<file path="config.mk">
export PLATFORM = asap7
export DESIGN_NAME = fnd_scan_ctrl
export DESIGN_NICKNAME = d
export VERILOG_FILES = /design/src/rtl/fnd_scan_ctrl.sv
export SDC_FILE = /design/constraint.sdc
export NUM_CORES = 1
export LEC_CHECK = 0
export BUFFER_PORTS_ARGS = -buffer_cell BUFx2_ASAP7_75t_R
export CORE_UTILIZATION = 37
export CORNER = BC
export CTS_CLUSTER_DIAMETER = 10
export CTS_CLUSTER_SIZE = 16
export DETAILED_ROUTE_END_ITERATION = 16
export PLACE_DENSITY_LB_ADDON = 0.3
export SLEW_MARGIN = 40
export SYNTH_ARGS = -nofsm -noshare
export SYNTH_HDL_FRONTEND = slang
export SYNTH_SLANG_ARGS = --single-unit
</file>
<file path="constraint.sdc">
# times in ps, capacitances in fF
create_clock -name clk -period 250 [get_ports clk]
set_input_delay 50 -clock clk [delete_from_list [all_inputs] [get_ports clk]]
set_output_delay 50 -clock clk [all_outputs]
set_load 0.5 [all_outputs]
</file>
<file path="src/rtl/fnd_scan_ctrl.sv">
// Multiplexed common-anode 7-segment scan controller.
// Scans NUM_DIGITS digits, one per SCAN_DIV-cycle slot. Each slot starts with
// BLANK_CYC cycles where every common is off, so no digit ghosts. Digit data is
// double-buffered and only swaps at frame wrap, so a frame never shows a mix of
// old and new data. Every digit has its own decimal point, blank and blink
// control. Leading-zero blanking is optional.
module fnd_scan_ctrl #(
    parameter int NUM_DIGITS   = 4,
    parameter int SCAN_DIV     = 100000,
    parameter int BLANK_CYC    = 4,
    parameter int BLINK_FRAMES = 64
) (
    input  logic                      clk,
    input  logic                      reset,
    input  logic [4*NUM_DIGITS-1:0]   i_bcd,
    input  logic [NUM_DIGITS-1:0]     i_dp,
    input  logic [NUM_DIGITS-1:0]     i_blank,
    input  logic [NUM_DIGITS-1:0]     i_blink,
    input  logic                      i_lzb_en,
    input  logic                      i_load,
    output logic [7:0]                o_fndFont,
    output logic [NUM_DIGITS-1:0]     o_fndCom,
    output logic                      o_frame_done
);

    localparam int PW = (SCAN_DIV > 1) ? $clog2(SCAN_DIV) : 1;
    localparam int IW = $clog2(NUM_DIGITS);
    localparam int FW = (BLINK_FRAMES > 1) ? $clog2(BLINK_FRAMES) : 1;

    localparam logic [PW-1:0] PRESC_LAST = PW'(SCAN_DIV - 1);
    localparam logic [PW-1:0] BLANK_END  = PW'(BLANK_CYC);
    localparam logic [IW-1:0] IDX_LAST   = IW'(NUM_DIGITS - 1);
    localparam logic [FW-1:0] BLINK_LAST = FW'(BLINK_FRAMES - 1);

    // Segments {g,f,e,d,c,b,a} for a hex nibble. The output is active-low.
    function automatic logic [6:0] seg_font(input logic [3:0] nib);
        logic [6:0] seg;
        case (nib)
            4'h0:    seg = 7'h40;
            4'h1:    seg = 7'h79;
            4'h2:    seg = 7'h24;
            4'h3:    seg = 7'h30;
            4'h4:    seg = 7'h19;
            4'h5:    seg = 7'h12;
            4'h6:    seg = 7'h02;
            4'h7:    seg = 7'h78;
            4'h8:    seg = 7'h00;
            4'h9:    seg = 7'h10;
            4'hA:    seg = 7'h08;
            4'hB:    seg = 7'h03;
            4'hC:    seg = 7'h46;
            4'hD:    seg = 7'h21;
            4'hE:    seg = 7'h06;
            4'hF:    seg = 7'h0E;
            default: seg = 7'h7F;
        endcase
        return seg;
    endfunction

    logic [PW-1:0]           presc_r;
    logic [IW-1:0]           idx_r;
    logic [FW-1:0]           frame_cnt_r;
    logic                    phase_r;
    logic [4*NUM_DIGITS-1:0] stage_bcd_r, disp_bcd_r;
    logic [NUM_DIGITS-1:0]   stage_dp_r, disp_dp_r;
    logic [NUM_DIGITS-1:0]   stage_blank_r, disp_blank_r;
    logic [NUM_DIGITS-1:0]   stage_blink_r, disp_blink_r;
    logic                    pending_r;

    logic                    tick_s;
    logic                    wrap_s;
    logic [3:0]              cur_nib_s;
    logic [NUM_DIGITS-1:0]   lzb_off_s;
    logic                    digit_off_s;
    logic [7:0]              font_s;
    logic [NUM_DIGITS-1:0]   com_s;

    assign tick_s    = (presc_r == PRESC_LAST);
    assign wrap_s    = tick_s && (idx_r == IDX_LAST);
    assign cur_nib_s = disp_bcd_r[{idx_r, 2'b00} +: 4];

    // A digit is a leading zero when it and every digit above it are zero. Digit 0 is never blanked this way.
    always_comb begin
        logic zero_run;
        lzb_off_s = '0;
        zero_run  = 1'b1;
        for (int k = NUM_DIGITS - 1; k >= 1; k--) begin
            zero_run     = zero_run & (disp_bcd_r[4*k +: 4] == 4'h0);
            lzb_off_s[k] = zero_run & i_lzb_en;
        end
    end

    assign digit_off_s = disp_blank_r[idx_r]
                       | (disp_blink_r[idx_r] & phase_r)
                       | lzb_off_s[idx_r];
    assign font_s      = digit_off_s ? 8'hFF : {~disp_dp_r[idx_r], seg_font(cur_nib_s)};

    // Common select: all commons stay off during the dead time at the start of a slot.
    always_comb begin
        com_s = '1;
        if (presc_r < BLANK_END) begin
            com_s = '1;
        end else begin
            com_s[idx_r] = 1'b0;
        end
    end

    // Slot prescaler and digit index.
    always_ff @(posedge clk) begin
        if (reset) begin
            presc_r <= '0;
            idx_r   <= '0;
        end else if (tick_s) begin
            presc_r <= '0;
            if (idx_r == IDX_LAST) begin
                idx_r <= '0;
            end else begin
                idx_r <= idx_r + IW'(1);
            end
        end else begin
            presc_r <= presc_r + PW'(1);
        end
    end

    // Blink phase flips after every BLINK_FRAMES frame wraps.
    always_ff @(posedge clk) begin
        if (reset) begin
            frame_cnt_r <= '0;
            phase_r     <= 1'b0;
        end else if (wrap_s) begin
            if (frame_cnt_r == BLINK_LAST) begin
                frame_cnt_r <= '0;
                phase_r     <= ~phase_r;
            end else begin
                frame_cnt_r <= frame_cnt_r + FW'(1);
            end
        end else begin
            frame_cnt_r <= frame_cnt_r;
        end
    end

    // Double buffer. At a wrap the display takes the old staging, and a load on that same cycle stays pending.
    always_ff @(posedge clk) begin
        if (reset) begin
            stage_bcd_r   <= '0;
            stage_dp_r    <= '0;
            stage_blank_r <= '0;
            stage_blink_r <= '0;
            disp_bcd_r    <= '0;
            disp_dp_r     <= '0;
            disp_blank_r  <= '0;
            disp_blink_r  <= '0;
            pending_r     <= 1'b0;
        end else begin
            if (wrap_s && pending_r) begin
                disp_bcd_r   <= stage_bcd_r;
                disp_dp_r    <= stage_dp_r;
                disp_blank_r <= stage_blank_r;
                disp_blink_r <= stage_blink_r;
            end
            if (i_load) begin
                stage_bcd_r   <= i_bcd;
                stage_dp_r    <= i_dp;
                stage_blank_r <= i_blank;
                stage_blink_r <= i_blink;
                pending_r     <= 1'b1;
            end else if (wrap_s) begin
                pending_r     <= 1'b0;
            end else begin
                pending_r     <= pending_r;
            end
        end
    end

    // Registered pin drivers.
    always_ff @(posedge clk) begin
        if (reset) begin
            o_fndCom     <= '1;
            o_fndFont    <= 8'hFF;
            o_frame_done <= 1'b0;
        end else begin
            o_fndCom     <= com_s;
            o_fndFont    <= font_s;
            o_frame_done <= wrap_s;
        end
    end

endmodule

</file>
# After elaboration in Yosys (flattened, before gate mapping)

Memories as Yosys holds them, arrays and structs flattened. A register that Yosys moved wholly into a read port is not among the register bits.
Index checks and enable logic that the tools add are counted.
Widths: inputs -> output; s select.

RAM bits: 0
Latch bits: 0
ROM bits: 112
Flip-flop bits (word level): 96
Memories kept: 1

Reduce and logical (&&, ||, !) cells: 11
Equality and inequality tests: 3
Shift-type cells: 1
Add/sub/neg operators: 3
Muxes and demuxes: 14
Bitwise gates (word level): 11
Multiply operators: 0
Order comparisons: 3
Divide/modulo/power cells: 0

Memory list:

| name             | words | bits a word | rd ports | clocked after Yosys merged registers in | write ports | RTL line | text |
|---|---|---|---|---|---|---|---|
| (name not given) | 16    | 7           | 1        | 1                                       | 0           | 38       | `case (nib)` |

Operators with widths:

| cell                  | count |
|---|---|
| $add 17x1->17 const B | 1 |
| $eq 17x17->1 const B  | 1 |
| $lt 17x3->1 const B   | 1 |
| $shiftx 16x5->4       | 1 |
| $logic_not 4->1       | 3 |
| $bmux 1 s2            | 4 |
| $mux 1                | 7 |
| $add 6x1->6 const B   | 1 |
| $and 1x1->1           | 6 |
| $eq 6x6->1 const B    | 1 |
| $mux 6                | 1 |
| $reduce_or 2->1       | 3 |
| $not 4->4             | 1 |
| $logic_and 1x1->1     | 3 |
| $lt 2x3->1 const B    | 1 |
| $add 2x1->2 const B   | 1 |
| $demux 1 s2           | 1 |
| $eq 2x2->1 const B    | 1 |
| $ge 2x1->1 const B    | 1 |
| $mux 2                | 1 |
| $not 1->1             | 2 |
| $or 1x1->1            | 2 |
| $reduce_and 2->1      | 1 |
| $reduce_bool 2->1     | 1 |

# Depth between registers and ports, before layout

Gate-level depths: netlist of the first run.

Depth in word-level cells: 8
Depth in mapped cells: 8
Gate-level depth less buffers: 5

# Worst setup path before layout of the first run

OpenSTA, ideal clock, no wires.

Kind: flip-flop to flip-flop
Start point: reg presc_r[3]
End point: reg presc_r[16]
Arrival time: 211.1 ps
Period minus slack after synthesis: 226.2 ps
Buffers on the path: 1
Required time: 235.0 ps
Stages on the path, launching flop included: 7
Setup slack: 23.8 ps
Cell sequence: DFFHQNx1 OR5x1 BUFx3 OR4x1 OR5x1 XOR2x2 AND2x2

Longest elaborated chain between the ends: 2

RTL lines:

| what                                                                  | RTL line | text |
|---|---|---|
| start, declared                                                       | 60       | `logic [PW-1:0] presc_r;` |
| start signal, assigned                                                | 121      | `presc_r <= presc_r + PW'(1);` |
| parallel branches: the longest is 2 deep, another holds $add 17x1->17 | n/a      |  |

Several ways; the timed one is not identified.
A chain may end at the register's enable or synchronous reset.

# Worst setup path after layout of the first run

Start point: reg presc_r[3]
End point: reg disp_bcd_r[1]

Longest elaborated chain between the ends: 3

RTL lines:

| what                 | RTL line | text |
|---|---|---|
| $eq 17x17->1         | 78       | `assign tick_s = (presc_r == PRESC_LAST);` |
| $logic_and 1x1->1    | 79       | `assign wrap_s = tick_s && (idx_r == IDX_LAST);` |
| $logic_and 1x1->1    | 155      | `if (wrap_s && pending_r) begin` |
| end signal, assigned | 156      | `disp_bcd_r <= stage_bcd_r;` |
| end, declared        | 64       | `logic [4*NUM_DIGITS-1:0] stage_bcd_r, disp_bcd_r;` |

No other way between the ends.

==> out/results.ini, run 1 <==
[sta]
fmax_mhz=4140
setup-tns-final_ps=0
final-setup-viol-count=0
min_period_over_period_pct=96.62
fin_crit_ps=241.5
slew_headroom_pct=71.61
rsz0062_at_grt=false
finalHoldViolCount=0
tightest_slew_ps=90.86
clock_skew_ps=3.466
drv_slew=0

[route]
ant_nets=0
wl_m2_um=445
wl_m3_um=459
vias_per_cell=6.430
wirelength_um=1016
drt_iter0_markers=63
drtPass1Iterations=4
routedWlPerCell_um=1.605
vias=4070
route.detailed.drc=0
m4_length_um=67

[clock_network]
ctsResizeCount=0
cts.path.max_buffers=2
clk_pin_slew_ps=20
cts_inserted_buffers=9
cts_tree=done
htreeDepth=3
clock_sinks=96
clock_latency_ps=50
hold_buffers=0
cts_setup_buffers=0
cts_root_buf=BUFx4

[yosys]
async_reset_ff_share_pct=0
syn_area_um2=64.56
yosys_warnings=1
synthCells=493
ys.flop_type=DFFHQNx1
avgSynthCellArea_um2=0.1310
synth_cell_types=32
seq_area_frac_synth_pct=43.36
ys_ff_latch=96
syn_nets=525

[finish]
drive_gt1_share_pct=35.94
syn2layout_area_growth_pct=9.757
layout.nets=565
fin_cells=633
final_area_um2=70.86
antennaDiodeCount=0

[placed_design]
finalWeightedCongestion=0.5018
post-dp-hpwl_um=749.7
numPortBuffers=44
dp.cells=618
dpl-instance-area_um2=69.26

[power]
seq_power_share_pct=59.5
power.share.clock_pct=33.1
power_leakage_nw=44.51
ir_drop_v=0.003044
combinationalPowerShare_pct=7.3
switching_share_pct=24.02
p_per_area_mw_per_mm2=14090
internal_power_w=0.0007587
power.switching_w=0.0002399

[job]
drv_cap=0

[floorplanning]
coreArea_um2=170.8
num_rows=48
fp.dieW_um=15.21
num_io_pins=45
die_h_um=15.21
start_util_pct=37.81
dieArea_um2=231.3

[critical_path]
worstPathMaxFanout=56
critical_path_class=reg -> reg
worst_setup_path_start_kind=flip-flop
critical_path_arrival_ps=282
required_ps=291
end_kind=flip-flop

[status]
outcome=completed

[grt]
grt_pass1_wl_um=1691
grt_usage_pct=5.569
grt-ovfl-total=0
grt_max_degree=57
grt_pass1_vias=3870

[hold_path]
hp-class=in -> reg

==> cell usage in the layout (no fill, tap or decap), types with 5 or more instances in the layout <==
cell,netlist,layout
OR3x1,14,14
AO21x1,9,9
OR2x2,10,10
OA211x2,66,66
BUFx3,5,11
AND3x1,19,19
DFFHQNx1,96,96
INVx1,86,86
AO211x2,9,9
NOR2x1,6,6
OAI21x1,5,5
AND4x1,7,7
BUFx4,0,9
NAND2x1,78,78
BUFx2,20,44
XOR2x2,5,5
AND2x2,22,22
OR5x1,5,5
==> worst paths after layout <==
check / startpoint / to / slack (ps) / cells past startpoint
setup reg to reg: presc_r[3]$_SDFF_PP0_ / disp_bcd_r[1]$_SDFFE_PP0P_ / 8 / 6
setup / recovery: presc_r[3]$_SDFF_PP0_ / disp_bcd_r[1]$_SDFFE_PP0P_ / 8 / 6
hold reg to reg: frame_cnt_r[2]$_SDFFE_PP0P_ / frame_cnt_r[2]$_SDFFE_PP0P_ / 48 / 2
hold / removal: reset / o_frame_done$_SDFF_PP0_ / 13 / 2
==> Yosys cell counts (6+ instances only) <==
cell type | n | area share, %
AND2x2 | 22 | 3.0
AND3x1 | 19 | 2.6
AND4x1 | 7 | 1.1
AO211x2 | 9 | 3.3
AO21x1 | 9 | 1.2
BUFx2 | 20 | 2.3
DFFHQNx1 | 96 | 43
INVx1 | 86 | 5.8
NAND2x1 | 78 | 11
NOR2x1 | 6 | 0.81
OA211x2 | 66 | 12
OR2x2 | 10 | 1.4
OR3x1 | 14 | 1.9
==> per-stage QoR <==
stage                     hold WS [ps]  utilization [%]  total power (W)  worst slack, ps
after floorplan                  45.64                -        0.0006722            23.83
after global placement           46.99            40.56        0.0006901            22.04
after detailed placement         47.79            40.56        0.0006908            16.68
after CTS                        11.93            41.50         0.001005            18.80
after global routing             9.914            41.50         0.001025            3.426
final                            13.29            41.50        0.0009986            8.455
==> routing by layer <==
metal  share of wire [%]  GRT usage (%)  vias to the layer above
M2                    44          12.97                     2155
M7                     0              0                        -
M5                   4.3          2.592                        0
M3                    45          10.03                      155
M4                   6.6          1.872                       34
M6                     0              0                        0
M1                     -              -                     1726
==> cell type report <==
| cell class | count | area [um^2] |
|---|---|---|
| fill | 834 | 99.90 |
| multi-input combinational | 283 | 30.24 |
| sequential | 96 | 27.99 |
| timing repair buffer | 57 | 4.461 |
| inverter | 86 | 3.762 |
| tap | 96 | 2.799 |
| clock buffer | 11 | 1.268 |
| clock inverter | 4 | 0.3353 |
==> power groups by stage <==
stage               sequential, W  clock (W)  combinational, W
finish                   0.000594   0.000331         0.0000731
global route             0.000595   0.000352         0.0000775
CTS                      0.000595   0.000336         0.0000738
detailed placement       0.000617          0         0.0000735
global placement         0.000617          0         0.0000729
floorplan                0.000617          0         0.0000550
==> flip-flops by register name (all words and copies together) (netlist names) <==
| name | cells |
|---|---|
| stage_bcd_r | 16 |
| stage_blank_r | 4 |
| disp_blink_r | 4 |
| idx_r | 2 |
| phase_r | 1 |
| frame_cnt_r | 6 |
| o_fndCom | 4 |
| stage_dp_r | 4 |
| o_frame_done | 1 |
| pending_r | 1 |
| disp_dp_r | 4 |
| stage_blink_r | 4 |
| o_fndFont | 8 |
| presc_r | 17 |
| disp_bcd_r | 16 |
| disp_blank_r | 4 |
==> critical path, stage by stage (launching register included) <==
cell	delay, ps
DFFHQNx1	48
OR5x1	47
OR2x2	24
OR4x1	28
BUFx6f	24
NAND2x1	18
OA211x2	22
==> logic make-up (layout without fill, tap and decap cells) <==
kind of cell | after synthesis | in the layout | share of synthesized area [%]
AOI/OAI and AO/OA | 104 | 104 | 20.78
xor gates and xnor gates | 8 | 8 | 1.987
adders and majority gates | 1 | 1 | 0.2033
buffers and inverters | 114 | 158 | 9.801
DFF | 96 | 96 | 43.36
and+or+nand+nor | 170 | 170 | 23.87
No activity file was read; power rests on OpenSTA's default activity.
==> run 2: changes to the inputs <==
--- a/config.mk
+++ b/config.mk
@@ -5,13 +5,14 @@
 export SDC_FILE = /design/constraint.sdc
 export NUM_CORES = 1
 export LEC_CHECK = 0
+export ABC_CLOCK_PERIOD_IN_PS = 250
 export BUFFER_PORTS_ARGS = -buffer_cell BUFx2_ASAP7_75t_R
 export CORE_UTILIZATION = 37
 export CORNER = BC
 export CTS_CLUSTER_DIAMETER = 10
 export CTS_CLUSTER_SIZE = 16
 export DETAILED_ROUTE_END_ITERATION = 16
-export PLACE_DENSITY_LB_ADDON = 0.3
+export PLACE_DENSITY = 0.57
 export SLEW_MARGIN = 40
 export SYNTH_ARGS = -nofsm -noshare
 export SYNTH_HDL_FRONTEND = slang
==> run 2 against run 1 <==
  * Sequential share of layout area decreased by 0.28 points
  * Register-to-register slack improved by 15 ps
  * Clock-buffer cell count increased by 3
  * Total power grew 8.6%
  * Critical path depth is the same
  * Cell count shrank 0.16%
  * Die area unchanged
  * Wire length rose by 1.4%
  * Critical path type unchanged
  * Critical endpoint is now disp_bcd_r[0]$_SDFFE_PP0P_
  * Highest routed layer unchanged
==> out/results.ini, run 2 (same netlist as run 1, synthesis figures left out) <==
[status]
outcome=completed

[floorplanning]
die_h_um=15.21
num_io_pins=45
coreArea_um2=170.8
start_util_pct=37.81
num_rows=48
dieArea_um2=231.3
fp.dieW_um=15.21

[sta]
tightest_slew_ps=71.27
min_period_over_period_pct=90.71
clock_skew_ps=3.702
setup-tns-final_ps=0
drv_slew=0
rsz0062_at_grt=false
fmax_mhz=4410
slew_headroom_pct=77.73
final-setup-viol-count=0
fin_crit_ps=226.8
finalHoldViolCount=0
whs_ps=14.49

[hold_path]
hold_path_depth=2
hp-class=in -> reg

[grt]
grt-ovfl-total=0
grt_usage_pct=5.721
grt_pass1_wl_um=1706
grt_pass1_vias=3870
grt_max_degree=58

[clock_network]
cts.path.max_buffers=2
hold_buffers=0
cts_setup_buffers=0
cts_tree=done
cts_root_buf=BUFx4
cts_inserted_buffers=9
clock_sinks=96
clk_pin_slew_ps=22
htreeDepth=3
ctsResizeCount=0
clock_latency_ps=49

[finish]
final_common_cell=DFFHQNx1
regArea_um2=27.99
drive_gt1_share_pct=35.82
antennaDiodeCount=0
syn2layout_area_growth_pct=10.55
final_area_um2=71.37
multiInputGateArea_um2=30.24
largest-register=presc_r
most-common-layout-cells=DFFHQNx1, INVx1, NAND2x1
n_fill_cell=873
largest_register_ffs=17
layout.nets=563
largestRegisters=presc_r (17), disp_bcd_r (16), stage_bcd_r (16)

[placed_design]
post-dp-hpwl_um=739.7
finalWeightedCongestion=0.5344
numPortBuffers=44
dpl-instance-area_um2=69.14

[power]
p_per_area_mw_per_mm2=15200
ir_drop_v=0.003587
power_leakage_nw=45.05
power.total_w=0.001085

[critical_path]
worst_setup_path_start_kind=flip-flop
worstPathMaxFanout=39
end_kind=flip-flop
critical_path_class=reg -> reg
critical_path_arrival_ps=268
required_ps=291
r2r_cells=6

[route]
vias=4025
vias_per_cell=6.369
drtPass1Iterations=4
wl_m2_um=470
ant_nets=0
wl_m3_um=454
routedWlPerCell_um=1.630
route.detailed.drc=0
m4_length_um=66
wirelength_um=1030
drt_iter0_markers=128

[job]
drv_cap=0

run 2: final timing paths:
path,slack (ps),start,end
max,23,presc_r[3]$_SDFF_PP0_,disp_bcd_r[0]$_SDFFE_PP0P_
min,14,reset,o_frame_done$_SDFF_PP0_
max reg2reg,23,presc_r[3]$_SDFF_PP0_,disp_bcd_r[0]$_SDFFE_PP0P_
min reg2reg,48,presc_r[12]$_SDFF_PP0_,presc_r[12]$_SDFF_PP0_
run 2: stage by stage:
step	std cells	util (%)	worst slack, ps
2_1_floorplan	493	-	23.83
3_3_place_gp	616	40.49	24.63
3_5_place_dp	616	40.49	22.93
4_1_cts	632	41.79	24.44
5_1_grt	632	41.79	15.43
6_report	632	41.79	23.22
run 2: layout make-up:
class	instances	share of cell area [%]
clock inverter	2	0.2451
timing repair buffer	55	6.088
multi-input combinational	283	42.37
sequential	96	39.22
inverter	86	5.271
clock buffer	14	2.880
tap	96	3.922
run 2: routing by layer:
layer	part of all wire [%]	track usage, %
M4	6.4	1.769
M7	0	0
M2	46	13.60
M6	0	0
M3	44	10.29
M5	3.7	2.538
run 2: power by group:
| group | internal, W | total, W | switching [W] |
|---|---|---|---|
| sequential | 0.000589 | 0.000594 | 0.00000565 |
| combinational | 0.0000366 | 0.0000730 | 0.0000364 |
| clock | 0.000217 | 0.000417 | 0.000200 |
run 2: critical path: stages, from the launching register on:
cell      delay [ps]
DFFHQNx1          48
OR5x1             45
OR2x2             23
OR4x1             30
BUFx6f            26
NAND2x1           15
OA211x2           21
==> run 3: changes to the inputs <==
--- a/config.mk
+++ b/config.mk
@@ -12,6 +12,7 @@
 export CTS_CLUSTER_DIAMETER = 10
 export CTS_CLUSTER_SIZE = 16
 export DETAILED_ROUTE_END_ITERATION = 16
+export MAX_ROUTING_LAYER = M5
 export PLACE_DENSITY = 0.57
 export SLEW_MARGIN = 40
 export SYNTH_ARGS = -nofsm -noshare
==> run 3 against run 2 <==
  * Sequential share of layout area is 0.40 points lower
  * Largest power group unchanged
  * Worst setup slack worse by 0.67 ps
  * Fmax decreased by 0.29%
  * Wire length shrank 0.97%
==> out/results.ini, run 3 (same netlist as run 1, synthesis figures left out) <==
[grt]
grt_pass1_wl_um=1696
grt_usage_pct=7.409
grt_pass1_vias=3812
grt-ovfl-total=0
grt_max_degree=58

[route]
route.detailed.drc=0
ant_nets=0
wl_m2_um=474
routedWlPerCell_um=1.616
m4_length_um=50
wl_m3_um=459
vias_per_cell=6.323
drtPass1Iterations=4
drt_iter0_markers=130
vias=3990
wirelength_um=1020

[finish]
largestRegisters=presc_r (17), disp_bcd_r (16), stage_bcd_r (16)
largest-register=presc_r
antennaDiodeCount=0
regArea_um2=27.99
syn2layout_area_growth_pct=11.70
n_fill_cell=876
final_area_um2=72.11
layout.nets=563
drive_gt1_share_pct=35.70
fin_util_pct=42.23
largest_register_ffs=17
multiInputGateArea_um2=30.24
most-common-layout-cells=DFFHQNx1, INVx1, NAND2x1
final_common_cell=DFFHQNx1

[sta]
drv_slew=0
slew_headroom_pct=77.78
final-setup-viol-count=0
fmax_mhz=4397
tightest_slew_ps=71.12
min_period_over_period_pct=90.98
setup-tns-final_ps=0
finalHoldViolCount=0
clock_skew_ps=3.369
fin_crit_ps=227.4
rsz0062_at_grt=false
whs_ps=13.65

[critical_path]
worstPathMaxFanout=7
required_ps=291
r2r_slack_ps=23
r2r_cells=5
r2r-end=presc_r[16]$_SDFF_PP0_
critical_path_class=reg -> reg
critical_path_arrival_ps=269
worst_setup_path_start_kind=flip-flop
end_kind=flip-flop
rr_startpoint=presc_r[3]$_SDFF_PP0_

[power]
power_leakage_nw=45.93
p_per_area_mw_per_mm2=16590
ir_drop_v=0.004520

[floorplanning]
dieArea_um2=231.3
num_rows=48
coreArea_um2=170.8
num_io_pins=45
fp.dieW_um=15.21
die_h_um=15.21
start_util_pct=37.81

[placed_design]
numPortBuffers=44
post-dp-hpwl_um=726.3
dpl-instance-area_um2=69.14
finalWeightedCongestion=0.5804

[clock_network]
cts_setup_buffers=0
ctsResizeCount=0
clock_sinks=96
clock_latency_ps=50
clk_pin_slew_ps=21
cts_inserted_buffers=9
cts.path.max_buffers=2
cts_tree=done
hold_buffers=0
htreeDepth=3
cts_root_buf=BUFx4

[hold_path]
holdPathEnd=o_frame_done$_SDFF_PP0_
hold_path_depth=2
hp-class=in -> reg
hold_start=reset

[status]
outcome=completed

[job]
drv_cap=0

[run 3: changes by cell type in the layout (fill, tap and decap cells not counted)]
cell / change
BUFx12: +1
BUFx4f: -1
INVx5: -1
BUFx24: +2
INVx3: -1
BUFx2: -1
[run 3: area by class of cell]
cell class / instances / share of cell area [%]
multi-input combinational: 283 / 41.93
sequential: 96 / 38.82
timing repair buffer: 55 / 6.025
inverter: 86 / 5.216
clock buffer: 15 / 4.125
tap: 96 / 3.882
[run 3: worst max-delay path by stage]
stage | from | to | slack [ps] | cells after the start
after floorplan | presc_r[3]$_SDFF_PP0_ | presc_r[16]$_SDFF_PP0_ | 24 | 6
after global placement | presc_r[3]$_SDFF_PP0_ | presc_r[16]$_SDFF_PP0_ | 25 | 5
after detailed placement | presc_r[3]$_SDFF_PP0_ | presc_r[16]$_SDFF_PP0_ | 22 | 5
after CTS | presc_r[3]$_SDFF_PP0_ | presc_r[16]$_SDFF_PP0_ | 23 | 5
after global routing | presc_r[3]$_SDFF_PP0_ | disp_bcd_r[0]$_SDFFE_PP0P_ | 13 | 6
final | presc_r[3]$_SDFF_PP0_ | presc_r[16]$_SDFF_PP0_ | 23 | 5
[run 3: per-stage QoR]
step	instances	power [W]	setup WS [ps]
after floorplan	493	0.0006722	23.83
after CTS	631	0.001204	23.42
after global routing	631	0.001223	12.66
after global placement	616	0.0006902	24.57
final	631	0.001196	22.55
after detailed placement	616	0.0006905	22.18
[run 3: worst max-delay path: stages (launching register included)]
cell      delay, ps
DFFHQNx1         48
OR5x1            45
OR4x1            43
OR5x1            41
XOR2x2           27
AND2x2           14
[run 3: routing by layer]
| layer | track usage, % | part of all wire (%) | vias to the layer above |
|---|---|---|---|
| M1 | - | - | 1722 |
| M2 | 13.63 | 46 | 2127 |
| M3 | 10.39 | 45 | 115 |
| M4 | 1.477 | 4.9 | 26 |
| M5 | 2.484 | 3.3 | 0 |
| M6 | - | 0 | 0 |
| M7 | - | 0 | - |
[run 3: power by group]
part           internal [W]  switching (W)  leakage [nW]   total, W
Combinational     0.0000365      0.0000364          27.8  0.0000729
Clock              0.000330       0.000199          2.78   0.000529
Sequential         0.000589     0.00000564          15.4   0.000594
